**src/rtl/uart_tx_arbiter.sv**
```systemverilog
`default_nettype none
// ============================================================================
// Module   : uart_tx_arbiter
// Purpose  : Round-robin arbiter/sequencer sharing one UART TX datapath among
//            N byte requesters. Captures the winner's byte, stretches the TX
//            start pulse over START_LEN cycles, then follows Tx_Busy through
//            one frame before the next grant is allowed.
// Ports    : Clk, Reset (sync, active-low), Enable (gates new grants only),
//            Req[N], Data_In[N*WORD_LENGTH], Tx_Busy (already synchronised)
//            -> Ack[N] (1-cycle), Grant[N] (one-hot owner), Tx_Data,
//            Tx_Start, Busy (state != IDLE), Timeout_Err (1-cycle).
// Revision : 1.0  initial release
// ============================================================================
module uart_tx_arbiter #(
  parameter int N           = 4,
  parameter int WORD_LENGTH = 8,
  parameter int START_LEN   = 4,
  parameter int TIMEOUT     = 1023
) (
  input  logic                     Clk,
  input  logic                     Reset,
  input  logic                     Enable,
  input  logic [N-1:0]             Req,
  input  logic [N*WORD_LENGTH-1:0] Data_In,
  input  logic                     Tx_Busy,
  output logic [N-1:0]             Ack,
  output logic [N-1:0]             Grant,
  output logic [WORD_LENGTH-1:0]   Tx_Data,
  output logic                     Tx_Start,
  output logic                     Busy,
  output logic                     Timeout_Err
);

  localparam int CW = $clog2(TIMEOUT + 1);
  localparam int PW = $clog2(N);

  localparam logic [1:0] S_IDLE      = 2'd0;
  localparam logic [1:0] S_START     = 2'd1;
  localparam logic [1:0] S_WAIT_BUSY = 2'd2;
  localparam logic [1:0] S_WAIT_DONE = 2'd3;

  localparam logic [CW-1:0] C_START_INIT = CW'(START_LEN - 1);
  localparam logic [CW-1:0] C_TIMEOUT    = CW'(TIMEOUT);

  logic [1:0]             state_q, state_d;
  logic [CW-1:0]          cnt_q, cnt_d;
  logic [PW-1:0]          ptr_q, ptr_d;     // first index searched next
  logic [N-1:0]           ack_q, ack_d;
  logic [N-1:0]           grant_q, grant_d;
  logic [WORD_LENGTH-1:0] data_q, data_d;
  logic                   start_q, start_d;
  logic                   err_q, err_d;

  logic                   w_found;
  logic [PW-1:0]          w_win;
  logic [PW:0]            w_sum;
  logic                   w_grant_now;
  logic [CW-1:0]          w_cnt_inc;
  logic [N-1:0]           w_onehot;

  // Rotating search starting at ptr_q; the first requester found wins.
  always_comb begin
    w_found = 1'b0;
    w_win   = '0;
    w_sum   = '0;
    for (int i = 0; i < N; i++) begin
      w_sum = {1'b0, ptr_q} + (PW+1)'(i);
      if (w_sum >= (PW+1)'(N)) begin
        w_sum = w_sum - (PW+1)'(N);
      end
      if (!w_found && Req[w_sum[PW-1:0]]) begin
        w_found = 1'b1;
        w_win   = w_sum[PW-1:0];
      end
    end
  end

  assign w_grant_now = (state_q == S_IDLE) && Enable && w_found;
  assign w_cnt_inc   = cnt_q + CW'(1);
  assign w_onehot    = N'(1) << w_win;

  // State and output registers
  always_ff @(posedge Clk) begin
    if (!Reset) begin
      state_q <= S_IDLE;
      cnt_q   <= '0;
      ptr_q   <= '0;
      ack_q   <= '0;
      grant_q <= '0;
      data_q  <= '0;
      start_q <= 1'b0;
      err_q   <= 1'b0;
    end else begin
      state_q <= state_d;
      cnt_q   <= cnt_d;
      ptr_q   <= ptr_d;
      ack_q   <= ack_d;
      grant_q <= grant_d;
      data_q  <= data_d;
      start_q <= start_d;
      err_q   <= err_d;
    end
  end

  // Next-state logic
  always_comb begin
    state_d = state_q;
    case (state_q)
      S_IDLE:      if (w_grant_now) state_d = S_START;
      S_START:     if (cnt_q == '0) state_d = S_WAIT_BUSY;
      S_WAIT_BUSY: begin
        if (Tx_Busy) begin
          state_d = S_WAIT_DONE;
        end else if (w_cnt_inc == C_TIMEOUT) begin
          state_d = S_IDLE;
        end
      end
      S_WAIT_DONE: if (!Tx_Busy) state_d = S_IDLE;
      default:     state_d = S_IDLE;
    endcase
  end

  // Output / datapath next values
  always_comb begin
    ack_d   = '0;
    err_d   = 1'b0;
    grant_d = grant_q;
    data_d  = data_q;
    start_d = start_q;
    cnt_d   = cnt_q;
    ptr_d   = ptr_q;
    case (state_q)
      S_IDLE: begin
        if (w_grant_now) begin
          ack_d   = w_onehot;
          grant_d = w_onehot;
          data_d  = Data_In[int'(w_win)*WORD_LENGTH +: WORD_LENGTH];
          start_d = 1'b1;
          cnt_d   = C_START_INIT;
          ptr_d   = (w_win == PW'(N - 1)) ? '0 : w_win + PW'(1);
        end
      end
      S_START: begin
        if (cnt_q == '0) begin
          start_d = 1'b0;
          cnt_d   = '0;
        end else begin
          cnt_d = cnt_q - CW'(1);
        end
      end
      S_WAIT_BUSY: begin
        // A busy flag already high on entry counts as the frame starting.
        if (!Tx_Busy) begin
          cnt_d = w_cnt_inc;
          if (w_cnt_inc == C_TIMEOUT) begin
            err_d   = 1'b1;
            grant_d = '0;
          end
        end
      end
      S_WAIT_DONE: begin
        if (!Tx_Busy) grant_d = '0;
      end
      default: begin
        grant_d = '0;
        start_d = 1'b0;
      end
    endcase
  end

  assign Ack         = ack_q;
  assign Grant       = grant_q;
  assign Tx_Data     = data_q;     // holds until the next grant
  assign Tx_Start    = start_q;
  assign Busy        = (state_q != S_IDLE);
  assign Timeout_Err = err_q;

endmodule
`default_nettype wire
```
**config.mk**
```make
export PLATFORM = ihp-sg13g2
export DESIGN_NAME = uart_tx_arbiter
export DESIGN_NICKNAME = d
export VERILOG_FILES = /design/src/rtl/uart_tx_arbiter.sv
export SDC_FILE = /design/constraint.sdc
export NUM_CORES = 1
export LEC_CHECK = 0
export BUFFER_PORTS_ARGS = -buffer_cell sg13g2_buf_2
export CORE_ASPECT_RATIO = 1.4
export CORE_MARGIN = 20
export CORE_UTILIZATION = 40
export DETAILED_ROUTE_END_ITERATION = 10
export PLACE_DENSITY = 0.74
export SLEW_MARGIN = 20
export SYNTH_ARGS = -nofsm -noshare
export SYNTH_HDL_FRONTEND = slang
export SYNTH_SLANG_ARGS = --single-unit
```
**constraint.sdc**
```tcl
create_clock -name Clk -period 1.8 [get_ports Clk]
set_clock_uncertainty 0.15 [all_clocks]
set_input_delay 0.09 -clock Clk [delete_from_list [all_inputs] [get_ports Clk]]
set_output_delay 0.09 -clock Clk [all_outputs]
set_load 0.005 [all_outputs]
```
**ihp-sg13g2_excerpts/config.mk**
```make
# Excerpt of ihp-sg13g2/config.mk
# A value set with ?= is a default, which the design's own settings replace.
export DONT_USE_CELLS += \
sg13g2_lgcp_1 \
sg13g2_sighold \
sg13g2_slgcp_1 \
sg13g2_dfrbp_2
export CORE_MARGIN ?= 17.5
export PLACE_DENSITY ?= 0.65
export MIN_ROUTING_LAYER    ?= Metal2
export MAX_ROUTING_LAYER    ?= Metal5
```
**ihp-sg13g2_excerpts/tech.lef**
```lef
# Excerpt of ihp-sg13g2/lef/sg13g2_tech.lef
LAYER Metal2
  TYPE ROUTING ;
  DIRECTION VERTICAL ;
  PITCH 0.48 ;
  WIDTH 0.20 ;
END Metal2
LAYER Metal3
  TYPE ROUTING ;
  DIRECTION HORIZONTAL ;
  PITCH 0.42 ;
  WIDTH 0.20 ;
END Metal3
LAYER Metal4
  TYPE ROUTING ;
  DIRECTION VERTICAL ;
  PITCH 0.48 ;
  WIDTH 0.20 ;
END Metal4
LAYER Metal5
  TYPE ROUTING ;
  DIRECTION HORIZONTAL ;
  PITCH 0.42 ;
  WIDTH 0.20 ;
END Metal5
# Excerpt of ihp-sg13g2/lef/sg13g2_stdcell.lef
SITE CoreSite
  CLASS CORE ;
  SIZE 0.48 BY 3.78 ;
END CoreSite
```
**ihp-sg13g2_excerpts/setRC.tcl**
```tcl
# Excerpt of ihp-sg13g2/setRC.tcl
# kohm/um and pF/um, for estimates until the routed wires are extracted.
set_layer_rc -layer Metal2 -resistance 2.53519E-03 -capacitance 1.69121E-04
set_layer_rc -layer Metal3 -resistance 1.54329E-03 -capacitance 1.82832E-04
set_layer_rc -layer Metal4 -resistance 6.31424E-04 -capacitance 1.66454E-04
set_layer_rc -layer Metal5 -resistance 6.84051E-04 -capacitance 8.57431E-05
set_wire_rc -signal -resistance 2.07259E-03 -capacitance 1.73072E-04
set_wire_rc -clock -resistance 2.48603E-03 -capacitance 1.44812E-04
```
**ihp-sg13g2_excerpts/cells.lib**
```liberty
/* An excerpt, not the whole library; the values are those that the flow read. It holds, for a
   selection of cell families, the type with the most instances after synthesis (run 1). Some cells
   of the worst setup path after layout (run 1) are included. Some of that path's arcs have their
   delay table, with only the index points near the path's slews and loads. Of an arc's conditions,
   only those that set its delay on the path are kept. Other cells, attributes and tables are
   omitted. */
/* ihp-sg13g2/lib/sg13g2_stdcell_typ_1p20V_25C.lib */
library (sg13g2_stdcell_typ_1p20V_25C) {
  delay_model : table_lookup;
  capacitive_load_unit (1,pf);
  leakage_power_unit : "1pW";
  time_unit : "1ns";
  voltage_unit : "1V";
  nom_temperature : 25;
  nom_voltage : 1.2;
  operating_conditions (sg13g2_stdcell_typ_1p20V_25C) {
    process : 1;
    temperature : 25;
    voltage : 1.2;
  }
  lu_table_template (TIMING_DELAY_7x7ds1) {
    variable_1 : input_net_transition;
    variable_2 : total_output_net_capacitance;
  }
  cell (sg13g2_a221oi_1) {
    area : 14.5152;
    pin (Y) {
      direction : "output";
      function : "!((A1*A2)+(B1*B2)+C1)";
      timing () {
        related_pin : "B2";
        timing_sense : negative_unate;
        timing_type : combinational;
        when : "(A1 * !A2 * B1 * !C1)";
        cell_rise (TIMING_DELAY_7x7ds1) {
          index_1 ("0.0186, 0.0966");
          index_2 ("0.001, 0.0234, 0.039");
          values ( \
            "0.107336, 0.3069, 0.444153", \
            "0.136267, 0.33759, 0.475176" \
          );
        }
      }
    }
    pin (A1) {
      direction : "input";
      capacitance : 0.00296655;
      rise_capacitance : 0.00294125;
      fall_capacitance : 0.00299185;
    }
    pin (A2) {
      direction : "input";
      capacitance : 0.00300247;
      rise_capacitance : 0.00305076;
      fall_capacitance : 0.00295419;
    }
    pin (B1) {
      direction : "input";
      capacitance : 0.00292453;
      rise_capacitance : 0.00291621;
      fall_capacitance : 0.00293285;
    }
    pin (B2) {
      direction : "input";
      capacitance : 0.00302059;
      rise_capacitance : 0.00308525;
      fall_capacitance : 0.00295594;
    }
    pin (C1) {
      direction : "input";
      capacitance : 0.0028559;
      rise_capacitance : 0.00293337;
      fall_capacitance : 0.00277843;
    }
  }
  cell (sg13g2_buf_4) {
    area : 14.5152;
    pin (X) {
      direction : "output";
      function : "A";
      timing () {
        related_pin : "A";
        timing_sense : positive_unate;
        timing_type : combinational;
        cell_rise (TIMING_DELAY_7x7ds1) {
          index_1 ("0.0966, 0.174");
          index_2 ("0.001, 0.0936");
          values ( \
            "0.112562, 0.189354", \
            "0.142069, 0.221334" \
          );
        }
      }
    }
    pin (A) {
      direction : "input";
      capacitance : 0.00370215;
      rise_capacitance : 0.0038592;
      fall_capacitance : 0.00354511;
    }
  }
  cell (sg13g2_dfrbpq_1) {
    area : 48.9888;
    cell_leakage_power : 510.516;
    pin (Q) {
      direction : "output";
      function : "IQ";
      timing () {
        related_pin : "CLK";
        timing_sense : non_unate;
        timing_type : rising_edge;
        cell_rise (TIMING_DELAY_7x7ds1) {
          index_1 ("0.0186, 0.0966");
          index_2 ("0.0234, 0.039");
          values ( \
            "0.221556, 0.264872", \
            "0.259702, 0.303134" \
          );
        }
      }
    }
    pin (CLK) {
      direction : "input";
      capacitance : 0.00276968;
      rise_capacitance : 0.00296935;
      fall_capacitance : 0.00253673;
    }
    pin (D) {
      direction : "input";
      capacitance : 0.00141962;
      rise_capacitance : 0.00140953;
      fall_capacitance : 0.00142972;
    }
    pin (RESET_B) {
      direction : "input";
      capacitance : 0.00508666;
      rise_capacitance : 0.00509659;
      fall_capacitance : 0.00507838;
    }
    ff (IQ,IQN) {
      clear : "RESET_B'";
      clocked_on : "CLK";
      next_state : "D";
    }
  }
  cell (sg13g2_dlygate4sd3_1) {
    area : 16.3296;
    pin (X) {
      direction : "output";
      function : "A";
      timing () {
        related_pin : "A";
        timing_sense : positive_unate;
        timing_type : combinational;
        cell_fall (TIMING_DELAY_7x7ds1) {
          index_1 ("0.0186, 0.0966");
          index_2 ("0.001, 0.0234");
          values ( \
            "0.35893, 0.437052", \
            "0.402075, 0.480173" \
          );
        }
      }
    }
    pin (A) {
      direction : "input";
      capacitance : 0.00150175;
      rise_capacitance : 0.00148316;
      fall_capacitance : 0.00152035;
    }
  }
  cell (sg13g2_inv_1) {
    area : 5.4432;
    cell_leakage_power : 63.0032;
    pin (Y) {
      direction : "output";
      function : "!(A)";
    }
    pin (A) {
      direction : "input";
      capacitance : 0.00286745;
      rise_capacitance : 0.0029192;
      fall_capacitance : 0.00281571;
    }
  }
  cell (sg13g2_mux2_1) {
    area : 18.144;
    pin (X) {
      direction : "output";
      function : "(!S*A0)+(S*A1)";
      timing () {
        related_pin : "S";
        timing_sense : negative_unate;
        timing_type : combinational;
        when : "(A0 * !A1)";
        cell_fall (TIMING_DELAY_7x7ds1) {
          index_1 ("0.0186, 0.0966, 0.174");
          index_2 ("0.001, 0.0234, 0.039");
          values ( \
            "0.138607, 0.204684, 0.240811", \
            "0.171992, 0.237997, 0.274246", \
            "0.193266, 0.259153, 0.295551" \
          );
        }
      }
    }
    pin (A0) {
      direction : "input";
      capacitance : 0.00278055;
      rise_capacitance : 0.00282301;
      fall_capacitance : 0.00273808;
    }
    pin (A1) {
      direction : "input";
      capacitance : 0.00288461;
      rise_capacitance : 0.0029269;
      fall_capacitance : 0.00284232;
    }
    pin (S) {
      direction : "input";
      capacitance : 0.00505031;
      rise_capacitance : 0.00509659;
      fall_capacitance : 0.00500403;
    }
  }
  cell (sg13g2_o21ai_1) {
    area : 9.072;
    cell_leakage_power : 126.64;
    pin (Y) {
      direction : "output";
      function : "!((A1+A2)*B1)";
    }
    pin (A1) {
      direction : "input";
      capacitance : 0.00337155;
      rise_capacitance : 0.00346418;
      fall_capacitance : 0.00327892;
    }
    pin (A2) {
      direction : "input";
      capacitance : 0.0033406;
      rise_capacitance : 0.00352754;
      fall_capacitance : 0.00315366;
    }
    pin (B1) {
      direction : "input";
      capacitance : 0.00320963;
      rise_capacitance : 0.00329962;
      fall_capacitance : 0.00311964;
    }
  }
}
```
* Cells and area after synthesis (run 1), for the excerpt's cell types
** Instances and area
- inv_1 :: number 42, area 228.6 um2
- dfrbpq_1 :: number 32, area 1567.6 um2
- o21ai_1 :: number 25, area 226.8 um2
- mux2_1 :: number 19, area 344.7 um2
- a221oi_1 :: number 13, area 188.7 um2
- buf_4 :: number 4, area 58.1 um2
- types not in the excerpt (27) :: number 148, area 1458.6 um2
- total :: number 283, area 4073.1 um2

* Slew, load and delay along the final worst setup path (run 1)
Loads are pin plus wire capacitance. Wire resistance can move a delay away from a plain table lookup.
** Start of the path
- Kind :: register -> register
- Clock arrival at the launching flip-flop :: 0.2155 ns
** Arcs
- dfrbpq_1 :: timing arc CLK to Q, edge in and out rise to rise, wire delay to the input 0.0000 ns, input transition 0.0358 ns, fanout 5, output load 0.0259 pF, cell delay 0.2367 ns, output arrival 0.4522 ns
- mux2_1 :: timing arc S to X, edge in and out rise to fall, wire delay to the input 0.0005 ns, input transition 0.1111 ns, fanout 1, output load 0.0048 pF, cell delay 0.1873 ns, output arrival 0.6400 ns
- a221oi_1 :: timing arc B2 to Y, edge in and out fall to rise, wire delay to the input 0.0000 ns, input transition 0.0398 ns, fanout 2, output load 0.0077 pF, cell delay 0.1750 ns, output arrival 0.8151 ns
- buf_4 :: timing arc A to X, edge in and out rise to rise, wire delay to the input 0.0001 ns, input transition 0.1605 ns, fanout 7, output load 0.0353 pF, cell delay 0.1659 ns, output arrival 0.9810 ns
- mux2_1 :: timing arc S to X, edge in and out rise to fall, wire delay to the input 0.0007 ns, input transition 0.0550 ns, fanout 1, output load 0.0018 pF, cell delay 0.1566 ns, output arrival 1.1383 ns
- dlygate4sd3_1 :: timing arc A to X, edge in and out fall to fall, wire delay to the input 0.0000 ns, input transition 0.0318 ns, fanout 1, output load 0.0043 pF, cell delay 0.3776 ns, output arrival 1.5160 ns
- a221oi_1 :: timing arc B1 to Y, edge in and out fall to rise, wire delay to the input 0.0000 ns, input transition 0.0404 ns, fanout 1, output load 0.0042 pF, cell delay 0.1314 ns, output arrival 1.6474 ns
** At the end point
- Arrival time :: 1.6474 ns
- Data required time :: 1.7189 ns
- Path slack :: 0.0714 ns

==> out/metrics.cfg, run 1 <==
[layout]
design_area_sq_um = 5450
layout-drive-gt1-share_pct = 17.2
stdcell_count = 419
antennaDiodeCount = 0
syn2layout_area_growth_pct = 33.9
layout.nets = 461
fin_util_pct = 56.6

[power_and_ir_drop]
p_per_area_nw_per_um2 = 389
p_int_w = 0.00157
seqPwrFrac_pct = 53.2
p_sw_w = 0.000549
p_sw_share_pct = 25.9
p_leak_nw = 295
combPwrFrac_pct = 30.4
pwr-share-clk_pct = 16.4
ir_drop_mv = 3.58

[placed_design]
gp_congestion = 0.591
place_inst = 376
hpwl_mm = 7.24
io_buffers = 58
place_area_sq_um = 4780

[synthesis]
synth_ff_type = dfrbpq_1
synth_seq_cells = 32
syn_area_per_cell_sq_um = 14.4
yosysMostFrequentCell = inv_1
ys_types = 33
yosys_warnings = 1
post-synth-top-area-fraction_pct = 38.5
yosys-top-cells-count = inv_1 (42), dfrbpq_1 (32), o21ai_1 (25)
syn_area_sq_um = 4070
synth-seq-area-share_pct = 38.5
ys_top_cells_by_area = dfrbpq_1 (38%), mux2_1 (8.5%), inv_1 (5.6%)
syn_inst = 283
yosys.area.top_type = dfrbpq_1

[global_routing]
grt_max_degree = 9
grt_pass1_wl_mm = 15.8
grtUsageTotal_pct = 7.22
antenna_found_initial = 0
grt_pass1_vias = 2371
grt.overflow.total = 0

[timing]
worst_pin_slew_ns = 0.303
maxSlewViolCount = 0
drv_fanout = 0
setup_viol = 0
slew_headroom_pct = 87.9
finalCritPeriodShare_pct = 96.0
hold_viol = 0
finalSetupTns_ns = 0
whs_ns = 0.00647
min_period_ns = 1.73
fmax_mhz = 579

[setup_path]
cp-start-kind = flop
cp-end-kind = flop
worstPathRequired_ns = 1.72
reg2reg_depth = 6
path_class = flop to flop
cp_max_fo = 7
reg2reg_setup_slack_ns = 0.07
r2r-end = Tx_Data[0]
cp.arrival_ns = 1.65
rr_startpoint = ptr_q[1]

[floorplan]
rows = 30
die_area_sq_um = 20000
start_util_pct = 42.3
die_y_um = 159
design.core.area_sq_um = 9630
nWellTaps = 0
die_x_um = 125
pin_count = 59

[clocking]
cts_sinks = 32
clkLatencyLatePin_ns = 0.22
cts_buffers = 9
cts_tree = built
cts_root_buf = buf_4
cts_max_level = 3
cts.path.max_buffers = 2
clk_pin_slew_ns = 0.04

[drt]
drt-initial-drc-count = 196
first_pass_iters = 4
wirelength_mm = 10.5
vias_per_cell = 5.99
post-route-drc-count = 0
detail-route-antenna-nets = 0
post_drt_wl_per_cell_um = 25.1
vias = 2511

[flow_run]
drv_cap = 0

[run_status]
status = finished, final reports clean

[worst_hold_path]
hold-path-cell-count = 4
hold_path.class = input pin to flop
hold_path_end = Tx_Data[4]
worstHoldStart = Data_In[20]

[worst max-delay path by stage]
stage | startpoint | end | slack (ns) | cells past startpoint
3_5_place_dp | ptr_q[1] | Tx_Data[7] | 0.17 | 7
5_1_grt | ptr_q[1] | Tx_Data[1] | -0.007 | 6
4_1_cts | ptr_q[1] | Tx_Data[6] | 0.02 | 6
3_3_place_gp | ptr_q[1] | Tx_Data[7] | 0.27 | 7
2_1_floorplan | ptr_q[1] | Tx_Data[5] | 0.44 | 6
6_report | ptr_q[1] | Tx_Data[0] | 0.07 | 6
[timing repair]
| action | 4_1_cts | 5_1_grt |
|---|---|---|
| gates resized for setup | 0 | 1 |
| hold buffers | 32 | 0 |
| setup buffers | 0 | 2 |
| hold endpoints to repair | 12 | 0 |
| setup endpoints to repair | 0 | 3 |
[worst max-delay path: stages (launching register included)]
cell	delay, ns
dfrbpq_1	0.24
mux2_1	0.19
a221oi_1	0.18
buf_4	0.17
mux2_1	0.16
dlygate4sd3_1	0.38
a221oi_1	0.13
[metal layers]
| metal | wire length [um] | global-route usage, % |
|---|---|---|
| Metal3 | 4200 | 9.99 |
| Metal2 | 5530 | 19.7 |
| Metal4 | 793 | 0.440 |
| Metal5 | 0 | 0 |
[kinds of logic after synthesis]
| kind of cell | synth area share (%) |
|---|---|
| mux | 8.46 |
| flops | 38.5 |
| buf+inv | 10.5 |
| xor+xnor | 2.49 |
| compound gates | 16.8 |
| other cells | 0.178 |
| simple gates | 23.1 |
[power by group through the flow]
stage / registers, W / clock network, W / logic [W]
after floorplan: 0.00112 / 0 / 0.000450
after global placement: 0.00114 / 0 / 0.000566
after detailed placement: 0.00114 / 0 / 0.000576
after CTS: 0.00113 / 0.000362 / 0.000628
after global routing: 0.00114 / 0.000394 / 0.000703
final: 0.00113 / 0.000348 / 0.000645
[state kept, by name (all words and copies together), names as in the netlist]
register / cells
Grant: 4
ptr_q: 2
Tx_Start: 1
cnt_q: 10
Tx_Data: 8
state_q: 2
Ack: 4
Timeout_Err: 1
[stage by stage]
stage	power, W	worst slack (ns)
2_1_floorplan	0.00157	0.442
3_3_place_gp	0.00170	0.271
3_5_place_dp	0.00171	0.173
4_1_cts	0.00212	0.0221
5_1_grt	0.00223	-0.00688
6_report	0.00212	0.0714
[cell type report]
class / instances / area (sq um)
fill: 537 / 4180
multi-input combinational: 191 / 2070
sequential: 32 / 1570
timing repair buffer: 113 / 1220
tie: 32 / 232
inverter: 42 / 229
clock buffer: 9 / 131
[cell usage in the layout, fill, tap and decap left out]
| master | netlist | layout |
|---|---|---|
| nand3_1 | 5 | 5 |
| a22oi_1 | 6 | 6 |
| buf_1 | 4 | 22 |
| nand4_1 | 13 | 13 |
| nand2_1 | 13 | 13 |
| and2_1 | 4 | 4 |
| o21ai_1 | 25 | 25 |
| dlygate4sd3_1 | 0 | 32 |
| or3_1 | 2 | 2 |
| a21oi_2 | 1 | 1 |
| nor2_1 | 20 | 20 |
| xor2_1 | 1 | 1 |
| a21oi_1 | 18 | 18 |
| and3_1 | 2 | 2 |
| nor3_2 | 1 | 1 |
| or4_1 | 4 | 4 |
| nor3_1 | 6 | 6 |
| or2_1 | 4 | 4 |
| tiehi | 1 | 32 |
| xnor2_1 | 6 | 6 |
| dfrbpq_1 | 32 | 32 |
| a221oi_1 | 13 | 13 |
| buf_2 | 7 | 58 |
| inv_1 | 42 | 42 |
| nor4_2 | 1 | 1 |
| nor2_2 | 1 | 1 |
| buf_4 | 4 | 10 |
| nor4_1 | 4 | 4 |
| and4_1 | 1 | 1 |
| mux2_1 | 19 | 19 |
| nand2b_1 | 14 | 14 |
| nor2b_1 | 5 | 5 |
| a21o_1 | 2 | 2 |
Power figures use the tool's default switching activity.
==> inputs of run 2 (changes only) <==
--- a/config.mk
+++ b/config.mk
@@ -5,6 +5,7 @@
 export SDC_FILE = /design/constraint.sdc
 export NUM_CORES = 1
 export LEC_CHECK = 0
+export ABC_AREA = 1
 export BUFFER_PORTS_ARGS = -buffer_cell sg13g2_buf_2
 export CORE_ASPECT_RATIO = 1.4
 export CORE_MARGIN = 20
==> constraint.sdc (replaced) <==
create_clock -name Clk -period 1.72 [get_ports Clk]
set_clock_uncertainty 0.15 [all_clocks]
set_input_delay 0.086 -clock Clk [delete_from_list [all_inputs] [get_ports Clk]]
set_output_delay 0.086 -clock Clk [all_outputs]
set_load 0.005 [all_outputs]
==> out/metrics.cfg, run 2 <==
[layout]
syn2layout_area_growth_pct = 28.0
seq_area_sq_um = 1570
largest_register = cnt_q
final_cell_mix = buf_2 (64), nand2_1 (57), nand3_1 (37)
multi_input_area_sq_um = 2230
nFillCells = 580
antennaDiodeCount = 0
layout.nets = 487
final_common_cell = buf_2
fin_util_pct = 54.1
largest_reg_flops = 10
design_area_sq_um = 5220
layout-drive-gt1-share_pct = 20.9

[synthesis]
yosys.area.top_type = dfrbpq_1
post-synth-top-area-fraction_pct = 38.5
syn_area_sq_um = 4080
yosys-top-cells-count = nand2_1 (60), nand3_1 (37), nor2_1 (34)
syn_inst = 324
ys_top_cells_by_area = dfrbpq_1 (38%), nand2_1 (11%), nand3_1 (8.2%)
synth-seq-area-share_pct = 38.5
yosys_warnings = 1
syn_area_per_cell_sq_um = 12.6
ys_types = 26
synth_ff_type = dfrbpq_1
synth_seq_cells = 32
yosysMostFrequentCell = nand2_1

[clocking]
cts_sinks = 32
cts_max_level = 3
cts_buffers = 9
clk_pin_slew_ns = 0.04
cts_root_buf = buf_4
cts.path.max_buffers = 2
cts_tree = built
clkLatencyLatePin_ns = 0.22

[drt]
wl_metal4_um = 507
vias_per_cell = 5.48
post-route-drc-count = 0
wl_metal3_mm = 4.06
wirelength_mm = 9.43
metal2_length_mm = 4.86
first_pass_iters = 4
drt-initial-drc-count = 189
detail-route-antenna-nets = 0
vias = 2440
post_drt_wl_per_cell_um = 21.2

[floorplan]
die_x_um = 125
nWellTaps = 0
rows = 30
design.core.area_sq_um = 9630
die_area_sq_um = 20000
start_util_pct = 42.3
die_y_um = 159
pin_count = 59

[timing]
fmax_mhz = 622
worst_pin_slew_ns = 0.214
hold_viol = 0
setup_viol = 0
slew_headroom_pct = 91.5
min_period_ns = 1.61
maxSlewViolCount = 0
drv_fanout = 0
finalCritPeriodShare_pct = 93.5

[power_and_ir_drop]
ir_drop_mv = 9.05
p_per_area_nw_per_um2 = 760
total_power_w = 0.00397
p_leak_nw = 296

[flow_run]
drv_cap = 0

[worst_hold_path]
hold-path-cell-count = 5
hold_path.class = input pin to flop
hold_path_end = Tx_Data[5]
worstHoldStart = Data_In[29]

[setup_path]
cp-start-kind = flop
worstPathRequired_ns = 1.66
path_class = flop to flop
rr_startpoint = ptr_q[0]
cp-end-kind = flop
cp_max_fo = 8
reg2reg_setup_slack_ns = 0.11
r2r-end = Tx_Data[6]
reg2reg_depth = 14
cp.arrival_ns = 1.55

[placed_design]
gp_congestion = 0.578
place_area_sq_um = 4880
io_buffers = 58
hpwl_mm = 7.54

[global_routing]
grt_pass1_vias = 2306
antenna_found_initial = 0
grtUsageTotal_pct = 6.52
grt.overflow.total = 0
grt_max_degree = 9
grt_pass1_wl_mm = 14.7

[run_status]
status = finished, final reports clean

## run 2: cell count changes after synthesis, sizes merged, moves of 9 or more
cell,before,now
nand4,13,4
inv,42,32
nor2,21,37
nor2b,5,22
a221oi,13,0
a21oi,19,33
mux2,19,0
nand3,5,37
nand2b,14,4
nand2,13,62
## run 2: cell families after synthesis
kind of cell / count (synthesis) / synth area share, %
and+or+nand+nor: 175 / 35.6
AOI/OAI and AO/OA: 64 / 15.4
buffers and inverters: 43 / 7.12
DFF: 32 / 38.5
xor gates and xnor gates: 9 / 3.21
other: 1 / 0.178
## run 2: metal layers
metal	vias up	share of wire, %	GRT usage (%)
Metal1	1297	-	-
Metal2	1064	52	17.5
Metal3	79	43	9.50
Metal4	0	5.4	0.0463
Metal5	-	0	0
## run 2: final cells by class
type                            count  area share [%]
Clock buffer                        9            2.50
Inverter                           32            3.44
Multi-Input combinational cell    248            42.8
Sequential cell                    32            30.1
Tie cell                           32            4.45
Timing Repair Buffer               92            16.7
## run 2: per-stage QoR
step           setup TNS, ns  setup slack, ns  instances  hold WS [ns]
5_1_grt             -0.00273         -0.00110        445       0.00491
3_3_place_gp               0           0.0546        423         0.141
4_1_cts                    0           0.0117        441      0.000299
3_5_place_dp               0           0.0372        423         0.147
2_1_floorplan              0            0.316        355        0.0556
6_report                   0            0.111        445        0.0168
## run 2: how the worst max path moves through the flow
stage	start	slack [ns]	end	depth (start not counted)
floorplan	ptr_q[0]	0.32	Tx_Data[0]	11
CTS	ptr_q[0]	0.01	Grant[2]	10
detailed placement	ptr_q[0]	0.04	Grant[2]	10
global route	ptr_q[0]	-0.001	Tx_Data[5]	12
global placement	ptr_q[0]	0.05	Grant[2]	10
finish	ptr_q[0]	0.11	Tx_Data[6]	14
## run 2: what timing repair did
action | 4_1_cts | 5_1_grt
endpoints found under the hold margin | 9 | 0
setup buffers | 0 | 4
gates resized for setup | 0 | 10
setup endpoints to repair | 0 | 19
hold buffers | 9 | 0
## run 2: power by group
| group | switching (W) | internal [W] |
|---|---|---|
| sequential | 0.000164 | 0.00140 |
| combinational | 0.00123 | 0.000811 |
| clock | 0.000171 | 0.000191 |
| total | 0.00157 | 0.00240 |
## run 2: critical path, stage by stage, from the launching register on
cell      delay [ns]
dfrbpq_2        0.22
buf_2           0.10
nand2_1         0.05
nand2_1         0.09
nor2_1          0.11
nor2_1          0.06
nand2_1         0.05
nand3_1         0.09
nand2_2         0.09
buf_4           0.13
buf_2           0.10
nand3_1         0.08
nand3_1         0.06
nor2b_1         0.04
nor2_1          0.06
==> inputs of run 3 (changes only) <==
--- a/config.mk
+++ b/config.mk
@@ -9,9 +9,10 @@
 export BUFFER_PORTS_ARGS = -buffer_cell sg13g2_buf_2
 export CORE_ASPECT_RATIO = 1.4
 export CORE_MARGIN = 20
-export CORE_UTILIZATION = 40
+export CORE_UTILIZATION = 50
+export CTS_BUF_LIST = sg13g2_buf_2
 export DETAILED_ROUTE_END_ITERATION = 10
-export PLACE_DENSITY = 0.74
+export PLACE_DENSITY = 0.87
 export SLEW_MARGIN = 20
 export SYNTH_ARGS = -nofsm -noshare
 export SYNTH_HDL_FRONTEND = slang
==> out/metrics.cfg, run 3 (same netlist as run 2, synthesis figures left out) <==
[layout]
layout-drive-gt1-share_pct = 19.5
largest_register = cnt_q
layout.nets = 518
seq_area_sq_um = 1570
largest_reg_flops = 10
nFillCells = 361
stdcell_count = 476
final_common_cell = buf_2
syn2layout_area_growth_pct = 37.5
antennaDiodeCount = 0
multi_input_area_sq_um = 2220
design_area_sq_um = 5600
final_cell_mix = buf_2 (72), nand2_1 (60), nand3_1 (37)
fin_util_pct = 72.4

[placed_design]
gp_congestion = 0.584
place_inst = 421
place_area_sq_um = 4850
hpwl_mm = 7.47
io_buffers = 58

[setup_path]
cp-end-kind = flop
path_common_cell = nand2_1
cp-start-kind = flop
reg2reg_depth = 13
cp.arrival_ns = 1.72
worstPathCellList = xnor2_1 -> buf_1 -> nand2_1 -> nand2_1 -> nand2_1 -> nand3_1 -> nand2_2 -> buf_1 -> nand2_1 -> nor2b_1 -> nor2_1 -> nor2b_1 -> nor2b_1
worstPathRequired_ns = 1.70
cpMaxStageDelayCell = dfrbpq_2
cpPeakStageDelay_ns = 0.23
path_class = flop to flop
cp_max_fo = 6

[global_routing]
grt_pass1_wl_mm = 16.3
antenna_found_initial = 0
grt_pass1_vias = 2543
grt.overflow.total = 0
grtUsageTotal_pct = 8.68
grt_max_degree = 9

[drt]
first_pass_iters = 4
vias = 2791
post-route-drc-count = 0
drt-initial-drc-count = 315
wirelength_mm = 11.7
detail-route-antenna-nets = 0
vias_per_cell = 5.86
post_drt_wl_per_cell_um = 24.5

[timing]
slew_headroom_pct = 91.0
finalCritPeriodShare_pct = 101
hold_viol = 0
min_period_ns = 1.74
fmax_mhz = 574
rsz0062_at_grt = yes
setup_viol = 1
whs_ns = 0.0321
setup_slack_ns = -0.0215
drv_fanout = 0
maxSlewViolCount = 0
worst_pin_slew_ns = 0.225

[power_and_ir_drop]
ir_drop_mv = 9.44
p_leak_nw = 174
p_per_area_nw_per_um2 = 746
total_power_w = 0.00418

[clocking]
cts_sinks = 32
cts_buffers = 9
cts_max_level = 3
cts.path.max_buffers = 2
clk_pin_slew_ns = 0.06
cts_root_buf = buf_2
clkLatencyLatePin_ns = 0.25
cts_tree = built

[worst_hold_path]
hold_path.class = input pin to flop
hold-path-cell-count = 5

[flow_run]
drv_cap = 0

[floorplan]
start_util_pct = 52.6
rows = 27
die_y_um = 147
die_area_sq_um = 17100
design.core.area_sq_um = 7740
die_x_um = 116
pin_count = 59
nWellTaps = 0

[run_status]
violations = setup timing
status = finished, violations left

run 3: cell count changes in the layout (fill, tap and decap cells not counted), sizes merged:
cell         change
buf             +10
dlygate4sd3     +21
run 3: final timing paths:
path,startpoint,endpoint,slack [ns]
max,ptr_q[0],Tx_Data[7],-0.02
min,Data_In[18],Tx_Data[2],0.03
max reg2reg,ptr_q[0],Tx_Data[7],-0.02
min reg2reg,Tx_Start,Tx_Start,0.15
run 3: timing repair:
item | 4_1_cts | 5_1_grt
hold endpoints to repair | 13 | 2
setup buffers | 0 | 17
endpoints found under the setup margin | 0 | 24
gates resized for setup | 0 | 16
hold buffers | 27 | 3
run 3: per-layer routing:
| layer | wire length (um) | vias to the layer above | GRT usage [%] |
|---|---|---|---|
| Metal3 | 4310 | 180 | 11.8 |
| Metal1 | - | 1364 | - |
| Metal4 | 1490 | 0 | 0.533 |
| Metal2 | 5880 | 1247 | 24.1 |
| Metal5 | 0 | - | 0 |
run 3: area by class of cell:
cell class | instances | area share, %
Multi-Input combinational cell | 248 | 39.7
Sequential cell | 32 | 28.1
Timing Repair Buffer | 123 | 23.4
Tie cell | 32 | 4.15
Inverter | 32 | 3.24
Clock buffer | 9 | 1.46
run 3: where the power goes:
part | switching [W] | internal (W) | total, W
clock | 0.000174 | 0.000103 | 0.000276
combinational | 0.00141 | 0.000924 | 0.00234
sequential | 0.000171 | 0.00139 | 0.00157
run 3: critical path: cells and delay by family, from the launching register on:
kind / cells / cell delay (ns)
xor gates and xnor gates: 1 / 0.15
buffers and inverters: 2 / 0.20
DFF: 1 / 0.23
and+or+nand+nor: 10 / 0.90
run 3: metrics by stage:
step                worst slack [ns]  setup TNS [ns]
floorplan                      0.316               0
global placement              0.0999               0
detailed placement            0.0632               0
CTS                           0.0448               0
global route                  -0.129          -0.690
finish                       -0.0215         -0.0215
